**config.mk**
```make
export PLATFORM = asap7
export DESIGN_NAME = io_port_bank
export DESIGN_NICKNAME = d
export VERILOG_FILES = /design/src/rtl/io_port_bank.sv
export SDC_FILE = /design/constraint.sdc
export NUM_CORES = 1
export LEC_CHECK = 0
export ABC_AREA = 1
export BUFFER_PORTS_ARGS = -buffer_cell BUFx2_ASAP7_75t_R
export CORE_MARGIN = 1
export CORE_UTILIZATION = 57
export CORNER = BC
export CTS_BUF_LIST = BUFx4_ASAP7_75t_R BUFx8_ASAP7_75t_R
export DETAILED_ROUTE_END_ITERATION = 8
export PLACE_DENSITY = 0.88
export REMOVE_ABC_BUFFERS = 1
export SYNTH_ARGS = -nofsm -noshare
export SYNTH_HDL_FRONTEND = slang
export SYNTH_SLANG_ARGS = --single-unit
```
**constraint.sdc**
```tcl
# times in ps, capacitances in fF
create_clock -name clk -period 350 [get_ports clk]
set_clock_uncertainty 20 [all_clocks]
set_input_delay 17.5 -clock clk [delete_from_list [all_inputs] [get_ports clk]]
set_output_delay 17.5 -clock clk [all_outputs]
set_load 1 [all_outputs]
```
**src/rtl/io_port_bank.sv**
```systemverilog
// io_port_bank: MMIO responder with GPIO, timer/compare flag and FIFO-buffered 8N1 UART TX.
module io_port_bank #(
  parameter int CLK_DIV        = 104,
  parameter int FIFO_DEPTH_LOG = 3,
  parameter int GPIO_W         = 8
) (
  input  logic              clk,
  input  logic              reset,
  input  logic [7:0]        io_addr,
  input  logic              io_en,
  input  logic              io_we,
  input  logic [31:0]       io_data_write,
  output logic [31:0]       io_data_read,
  input  logic [GPIO_W-1:0] gpio_in,
  output logic [GPIO_W-1:0] gpio_out,
  output logic              uart_txd,
  output logic              irq_timer
);
  localparam int DEPTH = 2 ** FIFO_DEPTH_LOG;
  localparam int PW    = FIFO_DEPTH_LOG;
  localparam int CW    = FIFO_DEPTH_LOG + 1;
  localparam int DW    = $clog2(CLK_DIV);
  typedef enum logic [1:0] {IDLE, START, DATA, STOP} state_t;
  state_t            state_q, state_d;
  logic [GPIO_W-1:0] gpio_out_q, gpio_out_d, sync1_q, sync2_q;
  logic [31:0]       timer_q, timer_d, cmp_q, cmp_d;
  logic              match_q, match_d, ovf_q, ovf_d;
  logic [7:0]        mem_q [DEPTH], mem_d [DEPTH];
  logic [PW-1:0]     wr_ptr_q, wr_ptr_d, rd_ptr_q, rd_ptr_d;
  logic [CW-1:0]     count_q, count_d;
  logic [7:0]        shift_q, shift_d;
  logic [2:0]        bit_cnt_q, bit_cnt_d;
  logic [DW-1:0]     div_q, div_d;
  logic [5:0]        sel;
  logic [1:0]        w1c;
  logic              wr, full, empty, push, accept, pop, div_end;
  logic [31:0]       uart_stat;
  logic              unused_addr_lsbs;
  assign unused_addr_lsbs = ^io_addr[1:0];
  always_comb begin
    sel        = io_addr[7:2];
    wr         = io_en & io_we;
    full       = count_q[FIFO_DEPTH_LOG];
    empty      = count_q == '0;
    push       = wr && sel == 6'h05;
    accept     = push & ~full;
    pop        = state_q == IDLE && !empty;
    gpio_out_d = (wr && sel == 6'h00) ? io_data_write[GPIO_W-1:0] : gpio_out_q;
    timer_d    = (wr && sel == 6'h02) ? io_data_write : timer_q + 32'd1;
    cmp_d      = (wr && sel == 6'h03) ? io_data_write : cmp_q;
    w1c        = (wr && sel == 6'h04) ? io_data_write[1:0] : 2'b00;
    // A fresh match or overflow beats a simultaneous clear
    match_d    = (timer_q == cmp_q) | (match_q & ~w1c[0]);
    ovf_d      = (push & full) | (ovf_q & ~w1c[1]);
    mem_d      = mem_q;
    if (accept) mem_d[wr_ptr_q] = io_data_write[7:0];
    wr_ptr_d   = wr_ptr_q + PW'(accept);
    rd_ptr_d   = rd_ptr_q + PW'(pop);
    count_d    = count_q + CW'(accept) - CW'(pop);
  end
  always_comb begin
    div_end   = div_q == DW'(CLK_DIV - 1);
    state_d   = state_q;
    shift_d   = shift_q;
    bit_cnt_d = bit_cnt_q;
    div_d     = div_end ? '0 : div_q + DW'(1);
    case (state_q)
      IDLE: begin
        div_d = '0;
        if (!empty) begin
          state_d = START;
          shift_d = mem_q[rd_ptr_q];
        end
      end
      START: if (div_end) begin
        state_d   = DATA;
        bit_cnt_d = '0;
      end
      DATA: if (div_end) begin
        bit_cnt_d = bit_cnt_q + 3'd1;
        state_d   = (bit_cnt_q == 3'd7) ? STOP : DATA;
      end
      default: if (div_end) state_d = IDLE;
    endcase
  end
  always_comb begin
    uart_stat                   = '0;
    uart_stat[FIFO_DEPTH_LOG:0] = count_q;
    uart_stat[16]               = full;
    uart_stat[17]               = empty;
    uart_stat[18]               = state_q != IDLE;
    io_data_read                = '0;
    if (io_en && !io_we)
      case (sel)
        6'h00:   io_data_read = 32'(gpio_out_q);
        6'h01:   io_data_read = 32'(sync2_q);
        6'h02:   io_data_read = timer_q;
        6'h03:   io_data_read = cmp_q;
        6'h04:   io_data_read = {30'b0, ovf_q, match_q};
        6'h06:   io_data_read = uart_stat;
        default: io_data_read = '0;
      endcase
  end
  assign uart_txd  = (state_q == START) ? 1'b0 : (state_q == DATA) ? shift_q[bit_cnt_q] : 1'b1;
  assign gpio_out  = gpio_out_q;
  assign irq_timer = match_q;
  always_ff @(posedge clk) mem_q <= mem_d;
  always_ff @(posedge clk) begin
    if (reset) begin
      state_q    <= IDLE;
      gpio_out_q <= '0;
      sync1_q    <= '0;
      sync2_q    <= '0;
      timer_q    <= '0;
      cmp_q      <= '1;
      match_q    <= 1'b0;
      ovf_q      <= 1'b0;
      wr_ptr_q   <= '0;
      rd_ptr_q   <= '0;
      count_q    <= '0;
      shift_q    <= '0;
      bit_cnt_q  <= '0;
      div_q      <= '0;
    end else begin
      state_q    <= state_d;
      gpio_out_q <= gpio_out_d;
      sync1_q    <= gpio_in;
      sync2_q    <= sync1_q;
      timer_q    <= timer_d;
      cmp_q      <= cmp_d;
      match_q    <= match_d;
      ovf_q      <= ovf_d;
      wr_ptr_q   <= wr_ptr_d;
      rd_ptr_q   <= rd_ptr_d;
      count_q    <= count_d;
      shift_q    <= shift_d;
      bit_cnt_q  <= bit_cnt_d;
      div_q      <= div_d;
    end
  end
endmodule

```
# After elaboration in Yosys (flattened, before gate mapping)
# Cells that the tools add are included.
[word_totals]
regBits = 184
output_inout_bits = 42
wordCells = 103
inputBits = 52
[op_classes]
magnitude_cmp = 4
n_mux = 23
n_reduce_logical = 20
bitwise_logic = 13
addsub = 7
eq_ne = 14
[op_table]
columns = ["op", "n"]
rows = [
  ["case mux 32 bit (6 select lines)", 1],
  ["bitwise mux 64 bit", 1],
  ["2-to-1 mux 32 bit", 2],
  ["adder 32 x 1 -> 32 bit, second input constant", 1],
  ["equality test 32 bit", 1],
  ["binary-select mux 8 bit (select 3 bit)", 1],
  ["demux 8 bit (select 3 bit)", 1],
  ["2-to-1 mux 8 bit", 3],
  ["equality test 6 x 3 -> 1 bit, second input constant", 3],
  ["equality test 6 x 2 -> 1 bit, second input constant", 2],
  ["2-to-1 mux 2 bit", 5],
  [">= comparator 4 bit, second input constant", 2],
  ["logical AND 1 bit", 8],
  ["inverter 3 -> 4 bit", 2],
  ["adder 7 x 1 -> 7 bit, second input constant", 1],
  ["equality test 7 bit, second input constant", 1],
  ["adder 3 x 1 -> 3 bit", 2],
  ["equality test 6 x 1 -> 1 bit, second input constant", 1],
  ["zero test 6 bit", 1],
  ["2-to-1 mux 3 bit", 2],
  ["inequality test 2 bit, second input constant", 3],
  ["case mux 2 bit (3 select lines)", 1],
  ["case mux 3 bit (2 select lines)", 1],
  ["nonzero test 2 bit", 3],
  ["20 further kinds", 32],
]

# Logic depth before layout (Yosys ltp)
# Gate-level depths: netlist of the first run.
[logic_depth]
word_depth = 6
mapped_depth = 10

# Worst setup path before layout of the first run
# No wires, ideal clock.
[synth_timing]
kind = "register -> register"
from = "register count_q[0]"
to = "register count_q[2]"
stages_incl_launch_ff = 10
arrival_time_ps = 219.0
path_slack_ps = 95.9
setup_ps = 15.1
path_buffers = 0
period_less_slack_ps = 254.1
path_cell_list = "DFFHQNx1 -> AND2x2 -> AND3x1 -> NOR2x1 -> XOR2x2 -> OR2x2 -> FAx1 -> NAND2x1 -> AND2x2 -> OA21x2"
[synth_via]
elab_chain_len = 4
[synth_rtl]
columns = ["element", "line_no", "source"]
rows = [
  ["start: declaration", "30", "logic [CW-1:0] count_q, count_d;"],
  ["start signal: assignment", "135", "count_q <= count_d;"],
  ["parallel branches: the longest is 3 deep, another holds adder 4 x 1 -> 4 bit", "-", ""],
  ["subtractor 4 x 1 -> 4 bit *", "59", "count_d = count_q + CW'(accept) - CW'(pop);"],
]
# Every way passes the cells marked *.
# A chain may end at the register's enable or synchronous reset.

# Worst setup path after layout of the first run
[layout_timing]
from = "register timer_q[0]"
to = "register timer_q[21]"
[layout_via]
elab_chain_len = 2
[layout_rtl]
columns = ["element", "line_no", "source"]
rows = [
  ["start: declaration", "26", "logic [31:0] timer_q, timer_d, cmp_q, cmp_d;"],
  ["start signal: assignment", "129", "timer_q <= timer_d;"],
  ["adder 32 x 1 -> 32 bit", "49", "timer_d = (wr && sel == 6'h02) ? io_data_write : timer_q + 32'd1;"],
  ["2-to-1 mux 32 bit", "49", ""],
]
# No other way between the ends.

==> key figures, run 1 <==
Outcome
  • Status: completed

Global route
  • Gr ovfl total: 0
  • First-pass GRT wire length: 5.68 mm
  • Pin count of the biggest net entering global routing: 52
  • Global router's overall resource usage: 13.4%
  • Vias in the first global route: between 10k and 15k

Layout
  • Antenna Cells: 0
  • Post-route insts no fill: 1,627
  • Commonest non-fill, non-tap cells in the layout: BUFx2, DFFHQNx1, INVx1
  • Post-route cell area: 179 um^2
  • P&R area growth vs syn: 19.3%
  • Final nets: 1,549
  • Share of cells above drive strength 1: about two fifths
  • Most common cell after layout, fill and taps aside: BUFx2

Floorplan
  • Rows: 59
  • Die width: 18.2 um
  • Area of the die: approximately 330 um^2
  • IO Pins: 94
  • Core Box Area: 257 um^2
  • Die H: 18.2 um
  • Initial Util: between 50 and 60%

Critical path
  • CP max stage delay: 52 ps
  • FF-to-FF Start: timer_q[0]
  • Delay-heaviest family, CP: simple AND/OR/NAND/NOR gates
  • Cell depth of the worst setup path: 8
  • Worst-path maximum fanout: 6
  • Critical Path Start: timer_q[0]
  • Critical path data required time: 382 ps
  • Top cell by count, worst path: NAND2x1
  • Flop-to-flop setup slack: 73 ps
  • CP bufs+invs: 0
  • Worst path slowest cell: DFFHQNx1
  • Worst Reg-to-Reg Cells: 8
  • Crit end category: flop
  • CP Launch Type: flop
  • Critical path class: reg -> reg
  • CP cell instances: NOR2x1 -> NAND2x1 -> NOR2x2 -> NAND2x1 -> NOR2x2 -> NAND2x1 -> XOR2x2 -> OA21x2
  • WP data arrival: 309 ps

Power
  • Leakage: 116 nW
  • Overall Power: 0.00208 W
  • Power per cell area: ~12,000 nW/um^2
  • VDD IR-drop max: 8.57 mV

Worst hold path
  • Hold_sp: io_addr[7]
  • Min-Delay Path Depth: 6
  • Min-Delay Path Class: in -> reg

Drt
  • WL/cell: 2.24 um
  • M2 WL: 1.18 mm
  • Vias per inst: 7.39
  • Final ANT Viol Nets: 0
  • M3 WL post-DR: roughly 1.8 mm
  • M4 WL: just under 500 um
  • Drt pass-1 iters: 5
  • DR DRC count: 0
  • Drt total wl: 3.65 mm
  • DRT iter0 DRCs: 316
  • DR vias: 12.0k

Yosys
  • Cell variety after synth: 33
  • Synthesis Warnings: 1
  • Post-synthesis sequential area ratio: 35.8%
  • Synth Flop Type: DFFHQNx1
  • Mapped Cells: 1,207
  • Synthesis-stage register bit count: 184
  • Synthesized area per cell: 0.124 um^2
  • Post-Syn Area: roughly 150 um^2
  • FFs w/ async S/R, synth: 0%

CTS
  • Sink Count: 184
  • CTS Buf Count: 17
  • Reg clk slew, reported paths: 16 ps
  • Clk buf depth: 2
  • Post-CTS Setup Inserts: 0
  • Clk root buf: BUFx4
  • CTS H-Tree Depth: 4
  • CTS tree: done
  • Worst skew pair latency: 64 ps

Timing
  • Final Cycle Share: about four fifths
  • Worst Tran Pin Value: slightly below 200 ps
  • # setup viols final: 0
  • RSZ-0062 raised after global routing: false
  • Hold Worst Slack: 2.44 ps
  • Fmax: 3610 MHz
  • Fin. Hold Viols: 0
  • Slew margin rel.: 38.4%
  • Slew Limit Fails: 0
  • Period minus WS final: 277 ps

Placement
  • Gp weighted congestion: 0.573
  • Placed cell areas: 157 um^2
  • Buffers on Ports: 91
  • Half-perimeter wire length after placement: around 2.1 mm
  • Dpl cells: 1,369

Job
  • MaxCap Viol Count: 0
[per-layer routing]
layer | global-route usage [%] | share of wire [%] | vias to the layer above
M2 | 30.0 | 32 | 6366
M5 | 3.51 | 3.7 | 0
M3 | 28.4 | 50 | 971
M1 | - | - | 4539
M4 | 3.44 | 14 | 147
M7 | 0 | 0 | -
M6 | 0 | 0 | 0
[state kept, by name, indices dropped and copies added, names as in the netlist]
register and flops:
mem_q 64, cmp_q 32, timer_q 32, gpio_out 8, shift_q 8, sync1_q 8, sync2_q 8, div_q 7
count_q 4, bit_cnt_q 3, rd_ptr_q 3, wr_ptr_q 3, state_q 2, irq_timer 1, ovf_q 1
[final cells by class]
class	count	area, um^2
well taps	118	3.44
flip-flops and latches	184	53.7
clock buffers	17	2.90
multi-input cells	786	83.6
repair buffers	335	24.7
clock inverters	15	2.80
fillers	1070	78.5
inverters	172	7.55
[path summary, 6_finish.rpt]
| path | to |
|---|---|
| setup / recovery | timer_q[21] |
| hold / removal | wr_ptr_q[0] |
| setup reg to reg | timer_q[21] |
| hold reg to reg | sync2_q[2] |
[stage by stage]
stage                     utilization (%)  worst slack [ps]  setup TNS, ps
after floorplan                         -             -74.8          -3716
after global placement               60.9              74.0              0
after detailed placement             60.9              73.8              0
after CTS                            69.5              78.5              0
after global routing                 69.5              68.1              0
final                                69.5              72.9              0
[synthesized netlist by cell type (2+ instances only)]
cell type    n  area share, %
DFFHQNx1   184             36
INVx1      171            5.0
OA21x2     134            9.1
NAND2x1    103            6.0
AO21x1      93            5.4
NOR2x1      82            4.8
AOI21x1     57            4.4
BUFx2       55            2.7
OAI21x1     55            4.3
AND3x1      53            3.1
AND2x2      38            2.2
XNOR2x2     34            3.6
OR4x1       27            1.8
XOR2x2      26            2.8
AOI22x1     19            1.8
AO22x1      15            1.3
NAND2x2      9           0.88
BUFx3        8           0.47
AND4x1       7           0.48
NAND3x1      7           0.75
AOI221x1     6           0.82
NOR2x2       6           0.58
OA211x2      4           0.31
OR2x2        3           0.18
AND3x4       2           0.27
NOR3x1       2           0.21
[power breakdown]
| part | total, W | switching, W | internal, W |
|---|---|---|---|
| clock | 0.000616 | 0.000360 | 0.000257 |
| combinational | 0.000582 | 0.000292 | 0.000290 |
| sequential | 0.000882 | 0.0000295 | 0.000853 |
[worst min-delay path: cells and delay by family]
kind | cells | cell delay (ps)
buffers and inverters | 1 | 11
and+or+nand+nor | 5 | 66
[cells by family (layout without fill, tap and decap cells)]
kind of cell | after synthesis | after routing | share of synthesized area [%]
xor gates and xnor gates | 60 | 60 | 6.43
buffers and inverters | 237 | 539 | 8.34
and+or+nand+nor | 342 | 342 | 21.7
DFF | 184 | 184 | 35.8
adders and majority gates | 1 | 1 | 0.136
AOI/OAI and AO/OA | 383 | 383 | 27.6
[repair_timing]
action / in CTS / in global routing
hold endpoints to repair: 148 / 0
resized for setup: 0 / 0
hold buffers: 226 / 0
Note: power is estimated with default switching activity, not from simulation.
==> run 2: changes to the inputs <==
==> constraint.sdc (replaced) <==
# times in ps, capacitances in fF
create_clock -name clk -period 270 [get_ports clk]
set_clock_uncertainty 20 [all_clocks]
set_input_delay 13.5 -clock clk [delete_from_list [all_inputs] [get_ports clk]]
set_output_delay 13.5 -clock clk [all_outputs]
set_load 1 [all_outputs]
==> key figures, run 2 (synthesized netlist as in run 1, its figures left out) <==
Drt
  • M2 WL: 1.17 mm (-0.76%)
  • M3 WL post-DR: 1.92 mm (+4.4%)
  • Drt total wl: 3.77 mm (+3.4%)
  • WL/cell: 2.28 um (+1.5%)
  • Max layer used: M7
  • Drt pass-1 iters: 4 (-1)
  • DR DRC count: 0 (unchanged)
  • DRT iter0 DRCs: 248 (-22%)
  • Final ANT Viol Nets: 0 (unchanged)
  • Vias per inst: 7.34 (-0.71%)
  • DR vias: 12.2k (+1.2%)
  • M4 WL: 535 um (+7.9%)

Critical path
  • Reg-to-reg endpoint: timer_q[30]
  • Crit end category: flop
  • WP data arrival: 296 ps (-13 ps)
  • Flop-to-flop setup slack: 6 ps (-66 ps)
  • Critical Path Start: timer_q[1]
  • Critical path class: reg -> reg
  • Critical Path End: timer_q[30]
  • Worst-path maximum fanout: 5 (-1)
  • Worst Reg-to-Reg Cells: 10 (+2)
  • CP Launch Type: flop
  • FF-to-FF Start: timer_q[1]
  • Critical path data required time: 302 ps (-80 ps)

Layout
  • Post-route insts no fill: 1,658 (+1.9%)
  • Antenna Cells: 0 (unchanged)
  • Commonest non-fill, non-tap cells in the layout: BUFx2, DFFHQNx1, INVx1
  • Final nets: 1,580 (+2.0%)
  • Share of cells above drive strength 1: 42.8% (+1.2 points)
  • Fillers: 1,028 (-3.9%)
  • Most common cell after layout, fill and taps aside: BUFx2
  • Top flop regs: mem_q x64, cmp_q x32, timer_q x32
  • Max FFs per register: 64 (unchanged)
  • P&R area growth vs syn: 21.4%
  • Largest Register: mem_q

Timing
  • Hold Worst Slack: 2.49 ps (+0.0439 ps)
  • Final Cycle Share: 97.6% (+18 points)
  • Slew Limit Fails: 0 (unchanged)
  • Period minus WS final: 264 ps (-13.5 ps)
  • # setup viols final: 0 (unchanged)
  • RSZ-0062 raised after global routing: false
  • Fmax: 3790 MHz (+5.1%)
  • Slew margin rel.: 55.1% (+17 points)
  • Fin. Hold Viols: 0 (unchanged)
  • Setup TNS: 0 ps (unchanged)
  • Worst Tran Pin Value: 144 ps (-53.5 ps)

Worst hold path
  • Hold_sp: gpio_in[6]
  • Min-Delay Path Depth: 7 (+1)
  • Min-Delay Path Class: in -> reg

CTS
  • Worst skew pair latency: 62 ps (-3 ps)
  • Clk buf depth: 2 (unchanged)
  • CTS H-Tree Depth: 4 (unchanged)
  • CTS Buf Count: 17 (unchanged)
  • Reg clk slew, reported paths: 19 ps (+2 ps)
  • Post-CTS Setup Inserts: 0 (unchanged)
  • Clk root buf: BUFx4
  • Sink Count: 184 (unchanged)
  • CTS tree: done

Placement
  • Half-perimeter wire length after placement: 2.18 mm (+2.8%)
  • Dpl cells: 1,382 (+0.95%)
  • Gp weighted congestion: 0.582 (+1.6%)
  • Buffers on Ports: 91 (unchanged)

Global route
  • First-pass GRT wire length: 5.82 mm (+2.4%)
  • Gr ovfl total: 0 (unchanged)
  • Vias in the first global route: 11.5k (+1.4%)
  • Pin count of the biggest net entering global routing: 51 (-1.9%)
  • Global router's overall resource usage: 13.8% (+0.37 points)

Power
  • Leakage: 119 nW (+2.2%)
  • Power per cell area: 14,900 nW/um^2 (+28%)
  • VDD IR-drop max: 13.2 mV (+54%)
  • Overall Power: 0.00271 W (+30%)

Floorplan
  • Core Box Area: 257 um^2 (unchanged)
  • IO Pins: 94 (unchanged)
  • Die H: 18.2 um (unchanged)
  • Die width: 18.2 um (unchanged)
  • Initial Util: 58.2% (unchanged)
  • Area of the die: 332 um^2 (unchanged)
  • Rows: 59 (unchanged)

Job
  • MaxCap Viol Count: 0 (unchanged)

Outcome
  • Status: completed
-- run 2: cell types whose count changed in the layout (fill, tap and decap cells not counted), moves of 2 or more --
cell and change:
INVx3 -2, BUFx2 +18, CKINVDCx8 -2, BUFx3 +9, INVx8 -4, CKINVDCx6p67 +2
BUFx6f +4
-- run 2: per-stage QoR --
| stage | setup WS, ps | instance area [um^2] | util [%] |
|---|---|---|---|
| 2_1_floorplan | -151 | 145 | - |
| 3_3_place_gp | 26.7 | 158 | 61.4 |
| 3_5_place_dp | 21.8 | 158 | 61.4 |
| 4_1_cts | 3.12 | 182 | 70.7 |
| 5_1_grt | 1.57 | 182 | 70.7 |
| 6_report | 6.39 | 182 | 70.7 |
-- run 2: routing by layer --
| metal | global-route usage [%] | up-vias |
|---|---|---|
| M7 | 0 | - |
| M6 | 0 | 3 |
| M5 | 3.83 | 3 |
| M4 | 3.83 | 150 |
| M3 | 30.0 | 1043 |
| M2 | 29.3 | 6365 |
| M1 | - | 4601 |
-- run 2: power by group --
| group | internal [W] | leakage (nW) | total [W] | switching (W) |
|---|---|---|---|---|
| clock | 0.000343 | 3.99 | 0.000791 | 0.000448 |
| sequential | 0.00111 | 27.6 | 0.00114 | 0.0000357 |
| combinational | 0.000388 | 86.9 | 0.000779 | 0.000390 |
| total | 0.00184 | 119 | 0.00271 | 0.000874 |
-- run 2: repair_timing --
item                                    in CTS  in global routing
endpoints found under the setup margin       0                  1
endpoints found under the hold margin      175                  0
hold buffers                               244                  0
gates resized for setup                      0                  1
-- run 2: cell type report --
type | instances | area (um^2) | share of cell area [%]
Clock buffer | 18 | 3.08 | 1.69
Clock inverter | 14 | 3.05 | 1.68
Inverter | 172 | 7.55 | 4.15
Multi-Input combinational cell | 786 | 83.6 | 46.0
Sequential cell | 184 | 53.7 | 29.5
Tap cell | 118 | 3.44 | 1.89
Timing Repair Buffer | 366 | 27.4 | 15.1
-- run 2: worst min path at each step --
stage,to,slack (ps)
after floorplan,bit_cnt_q[2],-12
after global placement,sync1_q[5],7
after detailed placement,sync1_q[5],8
after CTS,sync1_q[5],0.06
after global routing,cmp_q[27],0.5
final,sync1_q[6],2
-- run 2: critical path, cell delays in order, from the launching register on --
cell	delay, ps
DFFHQNx1	51
NOR2x1	21
NAND2x1	23
NOR2x2	16
BUFx3	21
NAND3x1	19
NOR2x1	23
NAND3x1	24
NAND2x1	10
AOI21x1	9
BUFx2	15
==> run 3: changes to the inputs <==
--- a/config.mk
+++ b/config.mk
@@ -6,7 +6,7 @@
 export NUM_CORES = 1
 export LEC_CHECK = 0
 export ABC_AREA = 1
-export BUFFER_PORTS_ARGS = -buffer_cell BUFx2_ASAP7_75t_R
+export BUFFER_PORTS_ARGS = -buffer_cell BUFx3_ASAP7_75t_R
 export CORE_MARGIN = 1
 export CORE_UTILIZATION = 57
 export CORNER = BC
==> key figures, run 3 (synthesized netlist as in run 1, its figures left out) <==
Layout
  • Post-layout util: 71.2% (+0.53 points)
  • Post-route cell area: 183 um^2 (+0.75%)
  • P&R area growth vs syn: 22.3%
  • Fillers: 1,001 (-2.6%)
  • Final nets: 1,588 (+0.51%)
  • Antenna Cells: 0 (unchanged)
  • Post-route insts no fill: 1,666 (+0.48%)
  • Largest Register: mem_q
  • Commonest non-fill, non-tap cells in the layout: BUFx2, DFFHQNx1, INVx1
  • Top flop regs: mem_q x64, cmp_q x32, timer_q x32
  • Most common cell after layout, fill and taps aside: BUFx2
  • Max FFs per register: 64 (unchanged)
  • Share of cells above drive strength 1: 43.1% (+0.30 points)

CTS
  • CTS tree: done
  • Clk root buf: BUFx4
  • Post-CTS Setup Inserts: 0 (unchanged)
  • Reg clk slew, reported paths: 15 ps (-3 ps)
  • Clk buf depth: 2 (unchanged)
  • CTS H-Tree Depth: 4 (unchanged)
  • CTS Buf Count: 17 (unchanged)
  • Worst skew pair latency: 62 ps (about the same)
  • Sink Count: 184 (unchanged)

Timing
  • RSZ-0062 raised after global routing: false
  • Final worst slack: 3.23 ps (-3.16 ps)
  • # setup viols final: 0 (unchanged)
  • Fin. Hold Viols: 0 (unchanged)
  • Fmax: 3750 MHz (-1.2%)
  • Worst Tran Pin Value: 152 ps (+8.49 ps)
  • Slew Limit Fails: 0 (unchanged)
  • Period minus WS final: 267 ps (+3.16 ps)
  • Final Cycle Share: 98.8% (+1.2 points)
  • Slew margin rel.: 52.4% (-2.7 points)

Critical path
  • CP max stage delay: 51 ps (about the same)
  • CP bufs+invs: 2 (unchanged)
  • CP cell instances: NOR2x1 -> NAND2x1 -> NOR2x2 -> BUFx3 -> NAND3x1 -> NOR2x1 -> NAND3x1 -> OR2x2 -> AOI21x1 -> BUFx2
  • Flop-to-flop setup slack: 3 ps (-3 ps)
  • FF-to-FF Start: timer_q[0]
  • Worst-path maximum fanout: 5 (unchanged)
  • Critical path data required time: 308 ps (+6 ps)
  • Reg-to-reg endpoint: timer_q[31]
  • Delay-heaviest family, CP: simple AND/OR/NAND/NOR gates
  • Worst path slowest cell: DFFHQNx1
  • CP Launch Type: flop
  • Crit end category: flop
  • WP data arrival: 305 ps (+9 ps)
  • Critical path class: reg -> reg
  • Worst Reg-to-Reg Cells: 10 (unchanged)

Power
  • VDD IR-drop max: 11.6 mV (-12%)
  • Sequential share of power: 42.1% (about the same)
  • Leakage: 121 nW (+2.4%)
  • Comb power frac: 29.1% (+0.4 points)
  • Power per cell area: 14,800 nW/um^2 (-0.78%)
  • Net Sw Power: 0.000874 W (about the same)
  • Switching Fraction: 32.2% (about the same)
  • Cell internal pwr: 0.00184 W (about the same)
  • Clock share of power: 28.8% (-0.4 points)

Global route
  • Gr ovfl total: 0 (unchanged)
  • Pin count of the biggest net entering global routing: 37 (-27%)
  • First-pass GRT wire length: 5.77 mm (-0.76%)
  • Vias in the first global route: 11.5k (+0.24%)
  • Global router's overall resource usage: 13.7% (-0.083 points)

Floorplan
  • Initial Util: 58.2% (unchanged)
  • Rows: 59 (unchanged)
  • Die H: 18.2 um (unchanged)
  • Die width: 18.2 um (unchanged)
  • Area of the die: 332 um^2 (unchanged)
  • IO Pins: 94 (unchanged)
  • Core Box Area: 257 um^2 (unchanged)

Drt
  • WL/cell: 2.23 um (-2.0%)
  • Vias per inst: 7.32 (-0.30%)
  • Drt total wl: 3.72 mm (-1.5%)
  • DR DRC count: 0 (unchanged)
  • M2 WL: 1.19 mm (+1.2%)
  • M4 WL: 507 um (-5.2%)
  • DR vias: 12.2k (+0.18%)
  • DRT iter0 DRCs: 243 (-2.0%)
  • Drt pass-1 iters: 4 (unchanged)
  • M3 WL post-DR: 1.90 mm (-0.68%)
  • Final ANT Viol Nets: 0 (unchanged)

Placement
  • Dpl cells: 1,381 (-0.072%)
  • Buffers on Ports: 91 (unchanged)
  • Placed cell areas: 159 um^2 (+0.75%)
  • Pre-CTS WS: 21.0 ps (-0.791 ps)
  • Gp weighted congestion: 0.585 (+0.50%)
  • Half-perimeter wire length after placement: 2.18 mm (+0.28%)

Worst hold path
  • Hold_sp: io_data_write[0]
  • Worst Hold End: mem_q[48]
  • Min-Delay Path Class: in -> reg
  • Min-Delay Path Depth: 6 (-1)

Job
  • MaxCap Viol Count: 0 (unchanged)

Outcome
  • Status: completed
[run 3: worst max path at each step]
| stage | from | endpoint | slack [ps] | depth (start not counted) |
|---|---|---|---|---|
| 6_report | timer_q[0] | timer_q[31] | 3 | 10 |
| 4_1_cts | bit_cnt_q[0] | uart_txd | 4 | 7 |
| 5_1_grt | timer_q[0] | timer_q[31] | 0.09 | 10 |
| 3_3_place_gp | timer_q[0] | timer_q[21] | 24 | 8 |
| 3_5_place_dp | timer_q[0] | timer_q[21] | 21 | 8 |
| 2_1_floorplan | io_addr[6] | cmp_q[10] | -151 | 7 |
[run 3: area by class of cell]
cell class | count | area, um^2 | area share [%]
clock buffer | 18 | 3.00 | 1.64
clock inverter | 14 | 2.64 | 1.44
inverter | 172 | 7.55 | 4.12
multi-input combinational | 786 | 83.6 | 45.6
sequential | 184 | 53.7 | 29.3
tap | 118 | 3.44 | 1.88
timing repair buffer | 374 | 29.3 | 16.0
[run 3: stage by stage]
stage               hold WS, ps  total power, W  TNS, ps
finish                     2.70         0.00271        0
global placement           6.51         0.00188        0
CTS                       0.315         0.00269        0
detailed placement         6.56         0.00188        0
floorplan                 -11.8         0.00174    -8826
global route              0.116         0.00276        0
[run 3: power by group through the flow]
stage	registers, W	logic [W]	clock network (W)
CTS	0.00114	0.000778	0.000774
finish	0.00114	0.000789	0.000780
floorplan	0.00120	0.000540	0
detailed placement	0.00118	0.000705	0
global route	0.00114	0.000817	0.000804
global placement	0.00118	0.000698	0
[run 3: layer usage]
| metal | vias to the layer above | global-route usage [%] | share of wire, % |
|---|---|---|---|
| M7 | - | 0.104 | 0.081 |
| M6 | 2 | 0 | 0 |
| M5 | 2 | 3.07 | 3.1 |
| M4 | 135 | 3.96 | 14 |
| M3 | 992 | 29.7 | 51 |
| M2 | 6439 | 29.8 | 32 |
| M1 | 4617 | - | - |
[run 3: repair_timing]
action                                  CTS  global route
gates resized for setup                   0             1
endpoints found under the hold margin   175             1
endpoints found under the setup margin    0             1
hold buffers                            252             1
[run 3: worst reg2reg max path, stage by stage, from the launching register on]
cell      delay [ps]
DFFHQNx1          51
NOR2x1            21
NAND2x1           23
NOR2x2            16
BUFx3             21
NAND3x1           19
NOR2x1            23
NAND3x1           27
OR2x2             22
AOI21x1            6
BUFx2             15
